**config.mk**
```make
export PLATFORM = ihp-sg13g2
export DESIGN_NAME = call_dispatcher
export DESIGN_NICKNAME = d
export VERILOG_FILES = /design/src/rtl/elevator_pkg.sv /design/src/rtl/nearest_car_select.sv /design/src/rtl/call_dispatcher.sv
export SDC_FILE = /design/constraint.sdc
export NUM_CORES = 1
export LEC_CHECK = 0
export ABC_AREA = 1
export BUFFER_PORTS_ARGS = -buffer_cell sg13g2_buf_4
export CORE_ASPECT_RATIO = 1.4
export CORE_UTILIZATION = 60
export DETAILED_ROUTE_END_ITERATION = 6
export GPL_TIMING_DRIVEN = 0
export MAX_ROUTING_LAYER = Metal4
export PLACE_DENSITY = 0.91
export SLEW_MARGIN = 20
export SYNTH_ARGS = -nofsm -noshare
export SYNTH_HDL_FRONTEND = slang
export SYNTH_SLANG_ARGS = --single-unit
```
**constraint.sdc**
```tcl
create_clock -name clk -period 7.2 [get_ports clk]
set_clock_uncertainty 0.05 [all_clocks]
set_input_delay 2.16 -clock clk [delete_from_list [all_inputs] [get_ports clk]]
set_output_delay 2.16 -clock clk [all_outputs]
set_load 0.02 [all_outputs]
```
**src/rtl/elevator_pkg.sv**
```systemverilog
// Shared constants and types for the elevator bank control logic.
// Sizes here are the defaults picked up by the dispatcher parameters.
package elevator_pkg;

   localparam int unsigned N_FLOORS = 10;
   localparam int unsigned FLOOR_W  = 4;
   localparam int unsigned N_CARS   = 3;

   localparam logic [1:0] CAR_A = 2'd0;
   localparam logic [1:0] CAR_B = 2'd1;
   localparam logic [1:0] CAR_C = 2'd2;

   typedef enum logic [1:0] {
      ST_IDLE  = 2'd0,
      ST_PICK  = 2'd1,
      ST_OFFER = 2'd2
   } disp_state_t;

endpackage

```
**src/rtl/nearest_car_select.sv**
```systemverilog
// Picks the available car closest to a target floor; ties resolve to the
// lowest car index (A, then B, then C).
module nearest_car_select #(
   parameter int unsigned FLOOR_W = 4
) (
   input  logic [FLOOR_W-1:0] floor_a,
   input  logic [FLOOR_W-1:0] floor_b,
   input  logic [FLOOR_W-1:0] floor_c,
   input  logic [2:0]         avail,
   input  logic [FLOOR_W-1:0] target,
   output logic [1:0]         car,
   output logic               found
);
   import elevator_pkg::*;

   logic [FLOOR_W-1:0] dist_a;
   logic [FLOOR_W-1:0] dist_b;
   logic [FLOOR_W-1:0] dist_c;
   logic [FLOOR_W-1:0] best;

   always_comb begin
      dist_a = (floor_a > target) ? floor_a - target : target - floor_a;
      dist_b = (floor_b > target) ? floor_b - target : target - floor_b;
      dist_c = (floor_c > target) ? floor_c - target : target - floor_c;
   end

   // Strict less-than keeps the earlier (lower-index) car on equal distance.
   always_comb begin
      car   = CAR_A;
      found = 1'b0;
      best  = '1;
      if (avail[0]) begin
         car   = CAR_A;
         best  = dist_a;
         found = 1'b1;
      end
      if (avail[1] && (!found || dist_b < best)) begin
         car   = CAR_B;
         best  = dist_b;
         found = 1'b1;
      end
      if (avail[2] && (!found || dist_c < best)) begin
         car   = CAR_C;
         best  = dist_c;
         found = 1'b1;
      end
   end

endmodule

```
**src/rtl/call_dispatcher.sv**
```systemverilog
// Hall-call scheduler: latches hall buttons, picks the next pending floor in
// round-robin order and offers it to the nearest available car.
module call_dispatcher #(
   parameter int unsigned N_FLOORS = elevator_pkg::N_FLOORS,
   parameter int unsigned FLOOR_W  = elevator_pkg::FLOOR_W,
   parameter int unsigned N_CARS   = elevator_pkg::N_CARS
) (
   input  logic                clk,
   input  logic                rst_n,
   input  logic [N_FLOORS-1:0] hall_req,
   input  logic [FLOOR_W-1:0]  car_floor_a,
   input  logic [FLOOR_W-1:0]  car_floor_b,
   input  logic [FLOOR_W-1:0]  car_floor_c,
   input  logic [N_CARS-1:0]   car_busy,
   output logic                dispatch_valid,
   output logic [1:0]          dispatch_car,
   output logic [FLOOR_W-1:0]  dispatch_floor,
   input  logic                dispatch_ready,
   output logic [N_FLOORS-1:0] pending
);
   import elevator_pkg::*;

   localparam int unsigned        IDX_W      = $clog2(N_FLOORS);
   localparam int unsigned        CAR_W      = 2;
   localparam logic [FLOOR_W-1:0] LAST_FLOOR = FLOOR_W'(N_FLOORS - 1);

   disp_state_t         state;
   disp_state_t         state_next;
   logic [FLOOR_W-1:0]  car_floor [N_CARS];
   logic [FLOOR_W-1:0]  res_floor [N_CARS];
   logic [N_CARS-1:0]   reserved;
   logic [N_CARS-1:0]   avail;
   logic [FLOOR_W-1:0]  scan_ptr;
   logic [FLOOR_W-1:0]  pick_floor;
   logic                pick_found;
   logic [1:0]          pick_car;
   logic                car_found;
   logic                load;
   logic                handshake;
   logic [N_FLOORS-1:0] clear_mask;
   int unsigned         idx;

   assign car_floor[0] = car_floor_a;
   assign car_floor[1] = car_floor_b;
   assign car_floor[2] = car_floor_c;

   assign handshake = (state == ST_OFFER) && dispatch_ready;

   always_comb begin
      avail = '0;
      for (int unsigned i = 0; i < N_CARS; i++) begin
         avail[i[CAR_W-1:0]] = !car_busy[i[CAR_W-1:0]] && !reserved[i[CAR_W-1:0]] &&
                               (car_floor[i[CAR_W-1:0]] <= LAST_FLOOR);
      end
   end

   // Round-robin: first pending floor at or after scan_ptr, wrapping around.
   always_comb begin
      pick_found = 1'b0;
      pick_floor = '0;
      idx        = 0;
      for (int unsigned off = 0; off < N_FLOORS; off++) begin
         idx = 32'(scan_ptr) + off;
         if (idx >= N_FLOORS) idx = idx - N_FLOORS;
         if (!pick_found && pending[idx[IDX_W-1:0]]) begin
            pick_found = 1'b1;
            pick_floor = FLOOR_W'(idx);
         end
      end
   end

   nearest_car_select #(
      .FLOOR_W(FLOOR_W)
   ) u_sel (
      .floor_a(car_floor_a),
      .floor_b(car_floor_b),
      .floor_c(car_floor_c),
      .avail  (avail),
      .target (pick_floor),
      .car    (pick_car),
      .found  (car_found)
   );

   always_comb begin
      clear_mask = '0;
      if (handshake) clear_mask = {{(N_FLOORS-1){1'b0}}, 1'b1} << dispatch_floor;
   end

   always_comb begin
      state_next = state;
      load       = 1'b0;
      case (state)
         ST_IDLE: begin
            if ((|pending) && (|avail)) state_next = ST_PICK;
         end
         ST_PICK: begin
            if (pick_found && car_found) begin
               state_next = ST_OFFER;
               load       = 1'b1;
            end else begin
               state_next = ST_IDLE;
            end
         end
         ST_OFFER: begin
            if (dispatch_ready) state_next = ST_IDLE;
         end
         default: state_next = ST_IDLE;
      endcase
   end

   always_ff @(posedge clk or negedge rst_n) begin
      if (!rst_n) state <= ST_IDLE;
      else        state <= state_next;
   end

   always_ff @(posedge clk or negedge rst_n) begin
      if (!rst_n) begin
         pending        <= '0;
         scan_ptr       <= '0;
         dispatch_valid <= 1'b0;
         dispatch_car   <= '0;
         dispatch_floor <= '0;
         reserved       <= '0;
         for (int unsigned i = 0; i < N_CARS; i++) res_floor[i[CAR_W-1:0]] <= '0;
      end else begin
         // A new press of the floor being handed over is dropped: clear wins.
         pending        <= (pending | hall_req) & ~clear_mask;
         dispatch_valid <= (state_next == ST_OFFER);
         if (load) begin
            dispatch_car   <= pick_car;
            dispatch_floor <= pick_floor;
         end
         if (handshake) begin
            scan_ptr <= (dispatch_floor == LAST_FLOOR) ? '0 : dispatch_floor + 1'b1;
         end
         for (int unsigned i = 0; i < N_CARS; i++) begin
            if (handshake && (dispatch_car == i[CAR_W-1:0])) begin
               reserved[i[CAR_W-1:0]]  <= 1'b1;
               res_floor[i[CAR_W-1:0]] <= dispatch_floor;
            end else if (car_busy[i[CAR_W-1:0]] ||
                         (car_floor[i[CAR_W-1:0]] == res_floor[i[CAR_W-1:0]])) begin
               reserved[i[CAR_W-1:0]] <= 1'b0;
            end
         end
      end
   end

endmodule

```
# Yosys cells after proc, flatten, opt, wreduce, memory -nomap -nowiden
# Cells that the tools add are included.
[totals]
ff_bits = 38
mem_bits_ro = 0
ramBits = 0
latch_bits = 0
mem_count = 0
wordCells = 205
[classes]
n_addsub = 26
n_eq_ne = 9
n_reduce_logical = 52
n_mul = 0
n_mux = 74
bitwise = 3
shifts = 1
div = 0
magnitude_cmp = 28
[op_table]
columns = ["op", "count"]
rows = [
  ["$mux 4", 26],
  ["$lt 4x5->1 const B", 10],
  ["$ge 5x4->1 const B", 9],
  ["$bmux 1 s4", 10],
  ["$sub 4x4->4 const B", 10],
  ["$mux 1", 32],
  ["$sub 4x4->4", 6],
  ["$logic_and 1x1->1", 23],
  ["$add 4x3->5 const B", 4],
  ["$logic_not 1->1", 17],
  ["$eq 4x4->1", 3],
  ["$gt 4x4->1", 3],
  ["$le 4x4->1 const B", 3],
  ["$add 4x2->5 const B", 2],
  ["$add 4x4->5 const B", 2],
  ["$and 10x10->10", 1],
  ["$mux 10", 1],
  ["$not 10->10", 1],
  ["$or 10x10->10", 1],
  ["$reduce_or 10->1", 1],
  ["$shl 1x4->10 const A", 1],
  ["$lt 4x4->1", 2],
  ["$mux 2", 4],
  ["$eq 2x2->1 const B", 3],
  ["other kinds (10)", 18],
]

# Depth between registers and ports, before layout
# Gate-level depths: netlist of run 1.
[logic_depth]
ltp_word = 47
depth_mapped = 45

# Modules after synthesis
# Synthesis of run 1 repeated with hierarchy kept, for this count alone.
[unflattened]
cells_unflattened = 666
hier_area_um2 = 7146.4
[modules_own_cells]
columns = ["mod", "cells_per_inst", "seq_area_each_um2", "instances", "area_each_um2"]
rows = [
  ["call_dispatcher", 488, 1812.6, 1, 5664.1],
  ["nearest_car_select", 178, 0.0, 1, 1482.3],
]

# Least setup slack after synthesis of run 1
# No wires, ideal clock.
[synth_timing]
kind = "input to register"
startpoint = "input car_floor_b[1]"
endpoint = "register dispatch_car[0]"
setup_time_ns = 0.118
path_stages = 22
arrival_ns = 3.505
path_slack_ns = 3.528
required_time_ns = 7.032
n_path_buf = 0
path_cell_list = "inv_1 -> nor2_1 -> nand2b_1 -> nand2_2 -> nand2_2 -> nand2_2 -> nand2_2 -> nand2_1 -> nand2_2 -> nand2_1 -> nand2_2 -> nand2b_1 -> nand2_2 -> nor2_2 -> nor2_2 -> or2_1 -> a21oi_2 -> nand2_2 -> nand2_2 -> nand2_1 -> nand2_2 -> nand2_2"
[synth_via]
elab_chain_len = 13
word_cells_on_any_way = 21
cone_classes = "add/sub: 2; order compare: 4; mux: 8; reduce/logical: 7"
[synth_lines]
columns = ["item", "line", "rtl"]
rows = [
  ["start, declared", "call_dispatcher.sv:12", "input logic [FLOOR_W-1:0] car_floor_b,"],
  ["$sub 4x4->4 or $gt 4x4->1 (tied branches)", "nearest_car_select.sv:23", "dist_b = (floor_b > target) ? floor_b - target : target - floor_b;"],
  ["$mux 4", "nearest_car_select.sv:23", ""],
  ["$lt 4x4->1", "nearest_car_select.sv:37", "if (avail[1] && (!found || dist_b < best)) begin"],
  ["$logic_or 1x1->1", "nearest_car_select.sv:37", ""],
  ["$logic_and 1x1->1", "nearest_car_select.sv:37", ""],
  ["$mux 4 or $mux 1 (tied branches)", "nearest_car_select.sv:37", ""],
  ["$lt 4x4->1 or $logic_not 1->1 (tied branches)", "nearest_car_select.sv:42", "if (avail[2] && (!found || dist_c < best)) begin"],
  ["$logic_or 1x1->1", "nearest_car_select.sv:42", ""],
  ["$logic_and 1x1->1", "nearest_car_select.sv:42", ""],
  ["$mux 1", "nearest_car_select.sv:42", ""],
  ["$logic_and 1x1->1", "call_dispatcher.sv:97", "if (pick_found && car_found) begin"],
  ["$mux 1", "call_dispatcher.sv:97", ""],
  ["$mux 1", "call_dispatcher.sv:92", "case (state)"],
  ["end signal, assigned", "call_dispatcher.sv:130", "dispatch_car <= pick_car;"],
  ["end, declared", "call_dispatcher.sv:16", "output logic [1:0] dispatch_car,"],
]
# Parallel ways exist; a longest one is shown, timed or not.
# A chain may end at the register's enable or synchronous reset.

# Worst setup path after layout of run 1
[layout_timing]
startpoint = "register scan_ptr[0]"
endpoint = "register dispatch_floor[1]"
[layout_via]
elab_chain_len = 46
word_cells_on_any_way = 123
cone_classes = "add/sub: 25; order compare: 15; mux: 59; reduce/logical: 24"
[layout_lines]
columns = ["item", "line", "rtl"]
rows = [
  ["start, declared", "call_dispatcher.sv:33", "logic [FLOOR_W-1:0] scan_ptr;"],
  ["start signal, assigned", "call_dispatcher.sv:134", "scan_ptr <= (dispatch_floor == LAST_FLOOR) ? '0 : dispatch_floor + 1'b1;"],
  ["branches (longest 46 deep; another with $add 4x1->5)", "--", ""],
  ["end signal, assigned", "call_dispatcher.sv:131", "dispatch_floor <= pick_floor;"],
  ["end, declared", "call_dispatcher.sv:17", "output logic [FLOOR_W-1:0] dispatch_floor,"],
]
# Several ways; the timed one is not identified. The select of a mux whose other input is x is not followed.

==> out/results.txt, run 1 <==
Metal4 wire length = 2080 um
XOR/XNOR Fraction of Synth Area = 3.79%
most frequent cells in the layout = 132 x nand2_1, 99 x inv_1, 67 x nor2_1
Slowest Stage Delay on Critical Path = 250 ps
Reg2Reg Launch Point = scan_ptr[0]
Final Max Slew Viols = 0
Crit path required time = 7250 ps
core area = 0.0119 sq mm
HPWL Detailed = 14100 um
most common cell after layout, fill and taps aside = nand2_1
GRT overflow = 0
DIE AREA = 0.0212 sq mm
CP top delay family = simple AND/OR/NAND/NOR gates
simple-gate share of the synthesized area = 46.5%
Hold Crit Class = flop to flop
final worst path period share = 63.2%
complex-gate fraction of the synthesized area = 13.4%
post-synthesis sequential area ratio = 24.9%
Final Wtd Congestion = 0.607
share of layout cells above drive strength 1 = 20.5%
TritonCTS clock tree = done
CTS Hold Bufs = 0
post-cts repair resize count = 0
Hold Path End = state[0]
first-pass GRT wire length = 26500 um
diode count = 0
Final nets = 758
#FFs+latches synth = 37
Mapped Nets = 686
MaxCap Viol Count = 0
Fin. Hold Viols = 0
number of CTS-inserted buffers = 9
Avg Inst Size Synth = 11.1 sq um
setup TNS = 0 ps
CP Capture Type = flop
Skew-Pair Late Insertion Delay = 220 ps
IO buf count = 44
Metal3 routed WL = 5550 um
Place WS = 2720 ps
Syn Inst Count = 658
fillers = 632
# H-tree levels = 3
DP Area = 0.00804 sq mm
Slew headroom = 81.3%
RSZ-0062 raised after global routing = false
post-route cell area = 0.00818 sq mm
Tapcells = 0
Setup Viol. Count Final = 0
I/O pins = 45
path depth of the worst reg2reg path = 38
pins over their fanout limit = 0
initial DRC count = 586
hold path start = state[0]
Cell variety after synth = 33
buffers and inverters on the worst path = 9
clk sink count = 37
Die W = 128 um
root buf cell = buf_4
CP arrival = 4600 ps
Crit Path Max Fanout = 8
vias in the first global route = 4240
Max Clk Rate = 0.220 GHz
Hold Slack = 219 ps
post-route minimum period = 4550 ps
predominant post-synthesis flop cell = dfrbpq_1
drt via density = 6.35
setup ws final = 2650 ps
DR WL/cell = 22.6 um
Layout area overhead = 12.5%
crit path kind = flop to flop
main combinational cell family by area after synthesis = simple AND/OR/NAND/NOR gates
row count = 34
Post-Syn Area = 0.00727 sq mm
detailed-routing wirelength on Metal2 = 8910 um
largest net degree at the start of global routing = 9
DR top layer = Metal4
first-pass iteration count of the detailed router = 5
WL final = 16500 um
critical path's slowest cell = nand3_1
DRC viols = 0
Worst Tran Pin Value = 468 ps
multiplexer share of the synthesized area = 0%
die height = 165 um
Initial Utilization = 61.1%
initial antenna violation count = 0
worst hold path depth = 1
Reg2Reg Setup Slack = 2650 ps
routed vias = 4645
worst reg2reg endpoint = dispatch_floor[1]
setup bufs post-CTS = 0
status = completed
CTS clk-pin slew, worst paths = 40 ps
Longest Clk Path Bufs = 2
total global routing track utilization = 15.6%
warnings from Yosys = 1
post-route ant nets = 0
crit start category = flop
## cell usage after synthesis (3+ instances only)
master	count	area (sq um)
nor3_2	3	49.0
buf_16	3	136
nand4_1	12	131
nand3b_1	3	38.1
nor3_1	24	218
a21oi_1	36	327
dfrbpq_1	37	1810
or2_1	3	27.2
nor2_2	21	229
nand3_1	53	481
inv_1	96	523
nand2_1	132	958
a21oi_2	11	160
a22oi_1	14	152
buf_1	4	29.0
o21ai_1	34	308
xnor2_1	17	247
nand2b_1	12	109
nor2_1	67	486
inv_2	3	21.8
nand2_2	47	512
nor2b_1	10	90.7
## metal layers
layer   GRT usage [%]  vias to the layer above
Metal5              -                        -
Metal1              -                     2290
Metal2           33.8                     2050
Metal4          0.832                        0
Metal3           12.8                      305
## state kept, by name, summed over array words and instances, names as in the netlist
register	cells
dispatch_valid	1
scan_ptr	4
state	1
dispatch_floor	4
dispatch_car	2
reserved	3
res_floor	12
pending	10
## cell families after synthesis
kind of cell    Yosys count
flops                    37
simple gates            392
compound gates           97
buf+inv                 113
xor+xnor                 19
## through the flow
| step | std cells | utilization [%] |
|---|---|---|
| 2_1_floorplan | 658 | - |
| 3_3_place_gp | 702 | 66.5 |
| 3_5_place_dp | 719 | 67.5 |
| 4_1_cts | 731 | 68.7 |
| 5_1_grt | 731 | 68.7 |
| 6_report | 731 | 68.7 |
## worst max path at each step
stage	from	end	slack (ps)	cells after the start
after floorplan	car_floor_b[1]	dispatch_car[0]	3530	22
after global placement	car_floor_a[1]	dispatch_floor[1]	3110	19
after detailed placement	scan_ptr[0]	dispatch_floor[1]	2720	38
after CTS	scan_ptr[0]	dispatch_floor[1]	2690	38
after global routing	scan_ptr[0]	dispatch_floor[3]	2210	38
final	scan_ptr[0]	dispatch_floor[1]	2650	38
## cell type report
class | instances | area (sq um) | area share [%]
sequential | 37 | 1810 | 22.2
buffer | 11 | 241 | 2.95
clock inverter | 3 | 16.3 | 0.200
multi-input combinational | 508 | 4640 | 56.7
clock buffer | 9 | 131 | 1.60
inverter | 102 | 584 | 7.14
timing repair buffer | 61 | 762 | 9.31
Power of run 1 is not shown: default switching activity piles up to over one toggle a cycle in this logic, so the estimate is an artifact.
==> run 2: changes to the inputs <==
Clock period 7.2 ns to 4.37 ns, I/O delays scaled along.
==> run 2 against run 1 <==
Hold slack barely moved. Cell count increased by 2.5%. Critical path depth fell by 1. Cell area is 1.9% higher. Setup slack lost 2300 ps. First-iteration DRC count rose by 2.0%. Global-route usage increased by 0.068 points. Non-clock buffer count increased by 18. Die area is the same. Largest cell class unchanged. Register-to-register slack worse by 2300 ps. Clock-buffer cell count did not move. Critical endpoint is now dispatch_floor[0].
==> out/results.txt, run 2 (synthesis gave the netlist of run 1 again) <==
status = completed (unchanged)
Crit path required time = 4420 ps (was 7250 ps)
max reg flops = 12 (unchanged)
Final nets = 776 (was 758)
core area = 0.0119 sq mm (unchanged)
detailed-routing wirelength on Metal2 = 9190 um (was 8910 um)
pins over their fanout limit = 0 (unchanged)
post-route minimum period = 4050 ps (was 4550 ps)
crit start category = flop (unchanged)
# H-tree levels = 3 (unchanged)
diode count = 0 (unchanged)
routed vias = 4749 (was 4645)
TritonCTS clock tree = done (unchanged)
Worst Tran Pin Value = 502 ps (was 468 ps)
placed cell count = 719 (unchanged)
CP Capture Type = flop (unchanged)
post-route ant nets = 0 (unchanged)
Longest Clk Path Bufs = 2 (unchanged)
Hold Crit Class = flop to flop (unchanged)
WL final = 16900 um (was 16500 um)
share of layout cells above drive strength 1 = 21.0% (was 20.5%)
setup TNS = 0 ps (unchanged)
first-pass iteration count of the detailed router = 6 (was 5)
Skew-Pair Late Insertion Delay = 220 ps (about the same)
storage element area = 0.00181 sq mm (unchanged)
initial DRC count = 598 (was 586)
Slowest Stage Delay on Critical Path = 310 ps (was 250 ps)
most frequent cells in the layout = 132 x nand2_1, 98 x inv_1, 67 x nor2_1 (was 132 x nand2_1, 99 x inv_1, 67 x nor2_1)
critical path's slowest cell = o21ai_1 (was nand3_1)
CP arrival = 4100 ps (was 4600 ps)
DRC viols = 0 (unchanged)
GRT overflow = 0 (unchanged)
DR WL/cell = 22.6 um (about the same)
first-pass GRT wire length = 26700 um (was 26500 um)
Die W = 128 um (unchanged)
final worst path period share = 92.6% (was 63.2%)
crit path from = scan_ptr[0] (unchanged)
crit path kind = flop to flop (unchanged)
vias in the first global route = 4249 (was 4240)
clk sink count = 37 (unchanged)
hold path start = state[0] (unchanged)
Crit Path Max Fanout = 8 (unchanged)
most common cell after layout, fill and taps aside = nand2_1 (unchanged)
Final Max Slew Viols = 0 (unchanged)
CTS clk-pin slew, worst paths = 40 ps (about the same)
fillers = 627 (was 632)
initial antenna violation count = 0 (unchanged)
I/O pins = 45 (unchanged)
Metal4 wire length = 2130 um (was 2080 um)
Post-Layout Cell Count = 749 (was 731)
Fin. Hold Viols = 0 (unchanged)
MaxCap Viol Count = 0 (unchanged)
Initial Utilization = 61.1% (unchanged)
drt via density = 6.34 (was 6.35)
root buf cell = buf_4 (unchanged)
Reg2Reg Launch Point = scan_ptr[0] (unchanged)
number of CTS-inserted buffers = 9 (unchanged)
setup ws final = 321 ps (was 2650 ps)
Setup Viol. Count Final = 0 (unchanged)
Metal3 routed WL = 5610 um (was 5550 um)
post-layout util = 70.0% (was 68.7%)
HPWL Detailed = 14100 um (unchanged)
Max Clk Rate = 0.247 GHz (was 0.220 GHz)
die height = 165 um (unchanged)
Layout area overhead = 14.6% (was 12.5%)
total global routing track utilization = 15.6% (about the same)
area of the multi-input gates = 0.00464 sq mm (about the same)
Slew headroom = 80.0% (was 81.3%)
Final Wtd Congestion = 0.607 (unchanged)
Place WS = -112 ps (was 2720 ps)
Tapcells = 0 (unchanged)
cell mode on critical path = nand2_1
IO buf count = 44 (unchanged)
DIE AREA = 0.0212 sq mm (unchanged)
largest net degree at the start of global routing = 9 (unchanged)
row count = 34 (unchanged)
==> run 2: cell count changes in the layout (fill, tap and decap cells not counted), sizes merged <==
cell  before  now
buf       81   99
==> run 2: stage by stage <==
stage / hold WS [ps] / instance area (sq um)
2_1_floorplan: 191 / 7270
3_3_place_gp: 201 / 7910
3_5_place_dp: 208 / 8040
4_1_cts: 220 / 8210
5_1_grt: 244 / 8340
6_report: 219 / 8340
==> run 2: repair_timing <==
action,4_1_cts,5_1_grt
pin swaps,1,8
resized for setup,1,5
hold buffers,0,0
endpoints found under the hold margin,0,0
setup endpoints to repair,5,7
setup buffers,3,15
==> run 2: cell type report <==
| cell class | count | share of cell area, % |
|---|---|---|
| buffer | 11 | 2.89 |
| sequential | 37 | 21.7 |
| clock buffer | 9 | 1.57 |
| clock inverter | 3 | 0.196 |
| multi-input combinational | 508 | 55.7 |
| inverter | 102 | 7.03 |
| timing repair buffer | 79 | 10.9 |
==> run 2: per-layer routing <==
metal | vias to the layer above | share of wire [%] | global-route usage (%)
Metal5 | - | 0 | -
Metal4 | 0 | 13 | 0.832
Metal3 | 310 | 33 | 12.9
Metal2 | 2111 | 54 | 34.0
Metal1 | 2328 | - | -
==> run 2: worst paths after layout <==
path	endpoint	slack, ps	depth (start not counted)
setup / recovery	dispatch_floor[0]	320	37
hold / removal	state[0]	220	1
setup reg to reg	dispatch_floor[0]	320	37
hold reg to reg	state[0]	220	1
max in group asynchronous	pending[4]	2520	3
min in group asynchronous	state[0]	1220	1
==> run 2: worst max-delay path, delay by kind of cell (launching register included) <==
family / cells / cell delay, ps
buffers and inverters: 11 / 1020
AOI/OAI and AO/OA: 3 / 520
and+or+nand+nor: 23 / 2080
DFF: 1 / 220
Power of run 2 is left out for the same reason.
==> run 3: changes to the inputs <==
Settings changed: CORE_MARGIN from default to 25.
==> run 3 against run 2 <==
Wire length up 1.4%. Highest routed layer unchanged. Global-route usage down 2.9 points. Sequential share of layout area about the same. Setup slack gained 43 ps.
==> out/results.txt, run 3 (synthesis gave the netlist of run 1 again) <==
detailed-routing wirelength on Metal2 = 9340 um (was 9190 um)
core area = 0.0118 sq mm (was 0.0119 sq mm)
Slowest Stage Delay on Critical Path = 240 ps (was 310 ps)
status = completed (unchanged)
RSZ-0062 raised after global routing = false
post-route ant nets = 0 (unchanged)
Hold Crit Class = flop to flop (unchanged)
Skew-Pair Late Insertion Delay = 220 ps (about the same)
root buf cell = buf_4 (unchanged)
Die W = 143 um (was 128 um)
Worst Tran Pin Value = 447 ps (was 502 ps)
CP arrival = 4050 ps (was 4100 ps)
Layout area overhead = 14.6% (about the same)
Metal4 wire length = 2120 um (was 2130 um)
first-pass GRT wire length = 27200 um (was 26700 um)
Crit Path Max Fanout = 8 (unchanged)
post-layout util = 70.4% (was 70.0%)
hold path start = state[0] (unchanged)
vias in the first global route = 4219 (was 4249)
Setup Viol. Count Final = 0 (unchanged)
total global routing track utilization = 12.7% (was 15.6%)
share of layout cells above drive strength 1 = 21.7% (was 21.0%)
initial antenna violation count = 0 (unchanged)
worst reg2reg endpoint = dispatch_floor[3] (was dispatch_floor[0])
largest net degree at the start of global routing = 9 (unchanged)
HPWL Detailed = 14400 um (was 14100 um)
post-route cell area = 0.00834 sq mm (about the same)
Reg2Reg Launch Point = scan_ptr[0] (unchanged)
row count = 34 (unchanged)
clk sink count = 37 (unchanged)
WL final = 17200 um (was 16900 um)
critical path's slowest cell = dfrbpq_1 (was o21ai_1)
Max Clk Rate = 0.250 GHz (was 0.247 GHz)
GRT overflow = 0 (unchanged)
Final Max Slew Viols = 0 (unchanged)
pins over their fanout limit = 0 (unchanged)
fillers = 600 (was 627)
Crit path required time = 4420 ps (about the same)
path depth of the worst reg2reg path = 39 (was 37)
initial DRC count = 488 (was 598)
most common cell after layout, fill and taps aside = nand2_1 (unchanged)
Final nets = 774 (was 776)
storage element area = 0.00181 sq mm (unchanged)
# H-tree levels = 3 (unchanged)
post-route minimum period = 4010 ps (was 4050 ps)
diode count = 0 (unchanged)
die height = 180 um (was 165 um)
Reg2Reg Setup Slack = 360 ps (was 320 ps)
CTS clk-pin slew, worst paths = 40 ps (about the same)
setup ws final = 364 ps (was 321 ps)
Final Wtd Congestion = 0.620 (was 0.607)
DR WL/cell = 23.0 um (was 22.6 um)
final worst path period share = 91.7% (was 92.6%)
TritonCTS clock tree = done (unchanged)
CP Capture Type = flop (unchanged)
routed vias = 4750 (was 4749)
Initial Utilization = 61.4% (was 61.1%)
number of CTS-inserted buffers = 9 (unchanged)
drt via density = 6.36 (was 6.34)
I/O pins = 45 (unchanged)
area of the multi-input gates = 0.00465 sq mm (was 0.00464 sq mm)
DRC viols = 0 (unchanged)
most frequent cells in the layout = 131 x nand2_1, 98 x inv_1, 66 x nor2_1 (was 132 x nand2_1, 98 x inv_1, 67 x nor2_1)
Tapcells = 0 (unchanged)
crit path kind = flop to flop (unchanged)
Longest Clk Path Bufs = 2 (unchanged)
Slew headroom = 82.2% (was 80.0%)
Hold Path End = state[0] (unchanged)
crit start category = flop (unchanged)
MaxCap Viol Count = 0 (unchanged)
Fin. Hold Viols = 0 (unchanged)
DIE AREA = 0.0258 sq mm (was 0.0212 sq mm)
IO buf count = 44 (unchanged)
worst hold path depth = 1 (unchanged)
DP Area = 0.00804 sq mm (unchanged)
max reg flops = 12 (unchanged)
Metal3 routed WL = 5690 um (was 5610 um)
Place WS = -158 ps (was -112 ps)
first-pass iteration count of the detailed router = 5 (was 6)
run 3: cell types whose count changed in the layout (fill, tap and decap cells not counted), sizes merged:
cell  previous run  this run
buf             99        97
run 3: layout make-up:
class | count | area share (%)
Multi-Input combinational cell | 508 | 55.8
Sequential cell | 37 | 21.7
Timing Repair Buffer | 77 | 10.8
Inverter | 102 | 7.03
Buffer | 11 | 2.90
Clock buffer | 9 | 1.57
Clock inverter | 3 | 0.196
run 3: how the worst max path moves through the flow:
| stage | start | end | cells past startpoint |
|---|---|---|---|
| after global routing | scan_ptr[0] | dispatch_floor[1] | 39 |
| after floorplan | scan_ptr[0] | dispatch_car[0] | 39 |
| after global placement | scan_ptr[0] | dispatch_floor[0] | 34 |
| final | scan_ptr[0] | dispatch_floor[3] | 39 |
| after detailed placement | scan_ptr[0] | dispatch_floor[3] | 38 |
| after CTS | scan_ptr[0] | dispatch_floor[3] | 39 |
run 3: what timing repair did:
item                                    4_1_cts  5_1_grt
endpoints found under the setup margin        5        7
pin swaps                                     1        7
gates resized for setup                       1        7
setup buffers                                 4       12
hold endpoints to repair                      0        0
hold buffers                                  0        0
run 3: stage by stage:
| step | instances | TNS (ps) | hold WS (ps) |
|---|---|---|---|
| after detailed placement | 719 | -724 | 210 |
| after global placement | 702 | 0 | 201 |
| final | 747 | 0 | 221 |
| after floorplan | 658 | 0 | 191 |
| after global routing | 747 | 0 | 229 |
| after CTS | 735 | 0 | 218 |
run 3: critical path: cells and delay by family (launching register included):
family | cells | cell delay [ps]
and+or+nand+nor | 27 | 2370
buffers and inverters | 10 | 990
AOI/OAI and AO/OA | 2 | 230
DFF | 1 | 240
run 3: layer usage:
metal	vias up	global-route usage [%]	part of all wire [%]
Metal2	2093	27.2	54
Metal4	0	0.789	12
Metal1	2321	-	-
Metal5	-	-	0
Metal3	336	10.7	33
Power of run 3 is left out for the same reason.
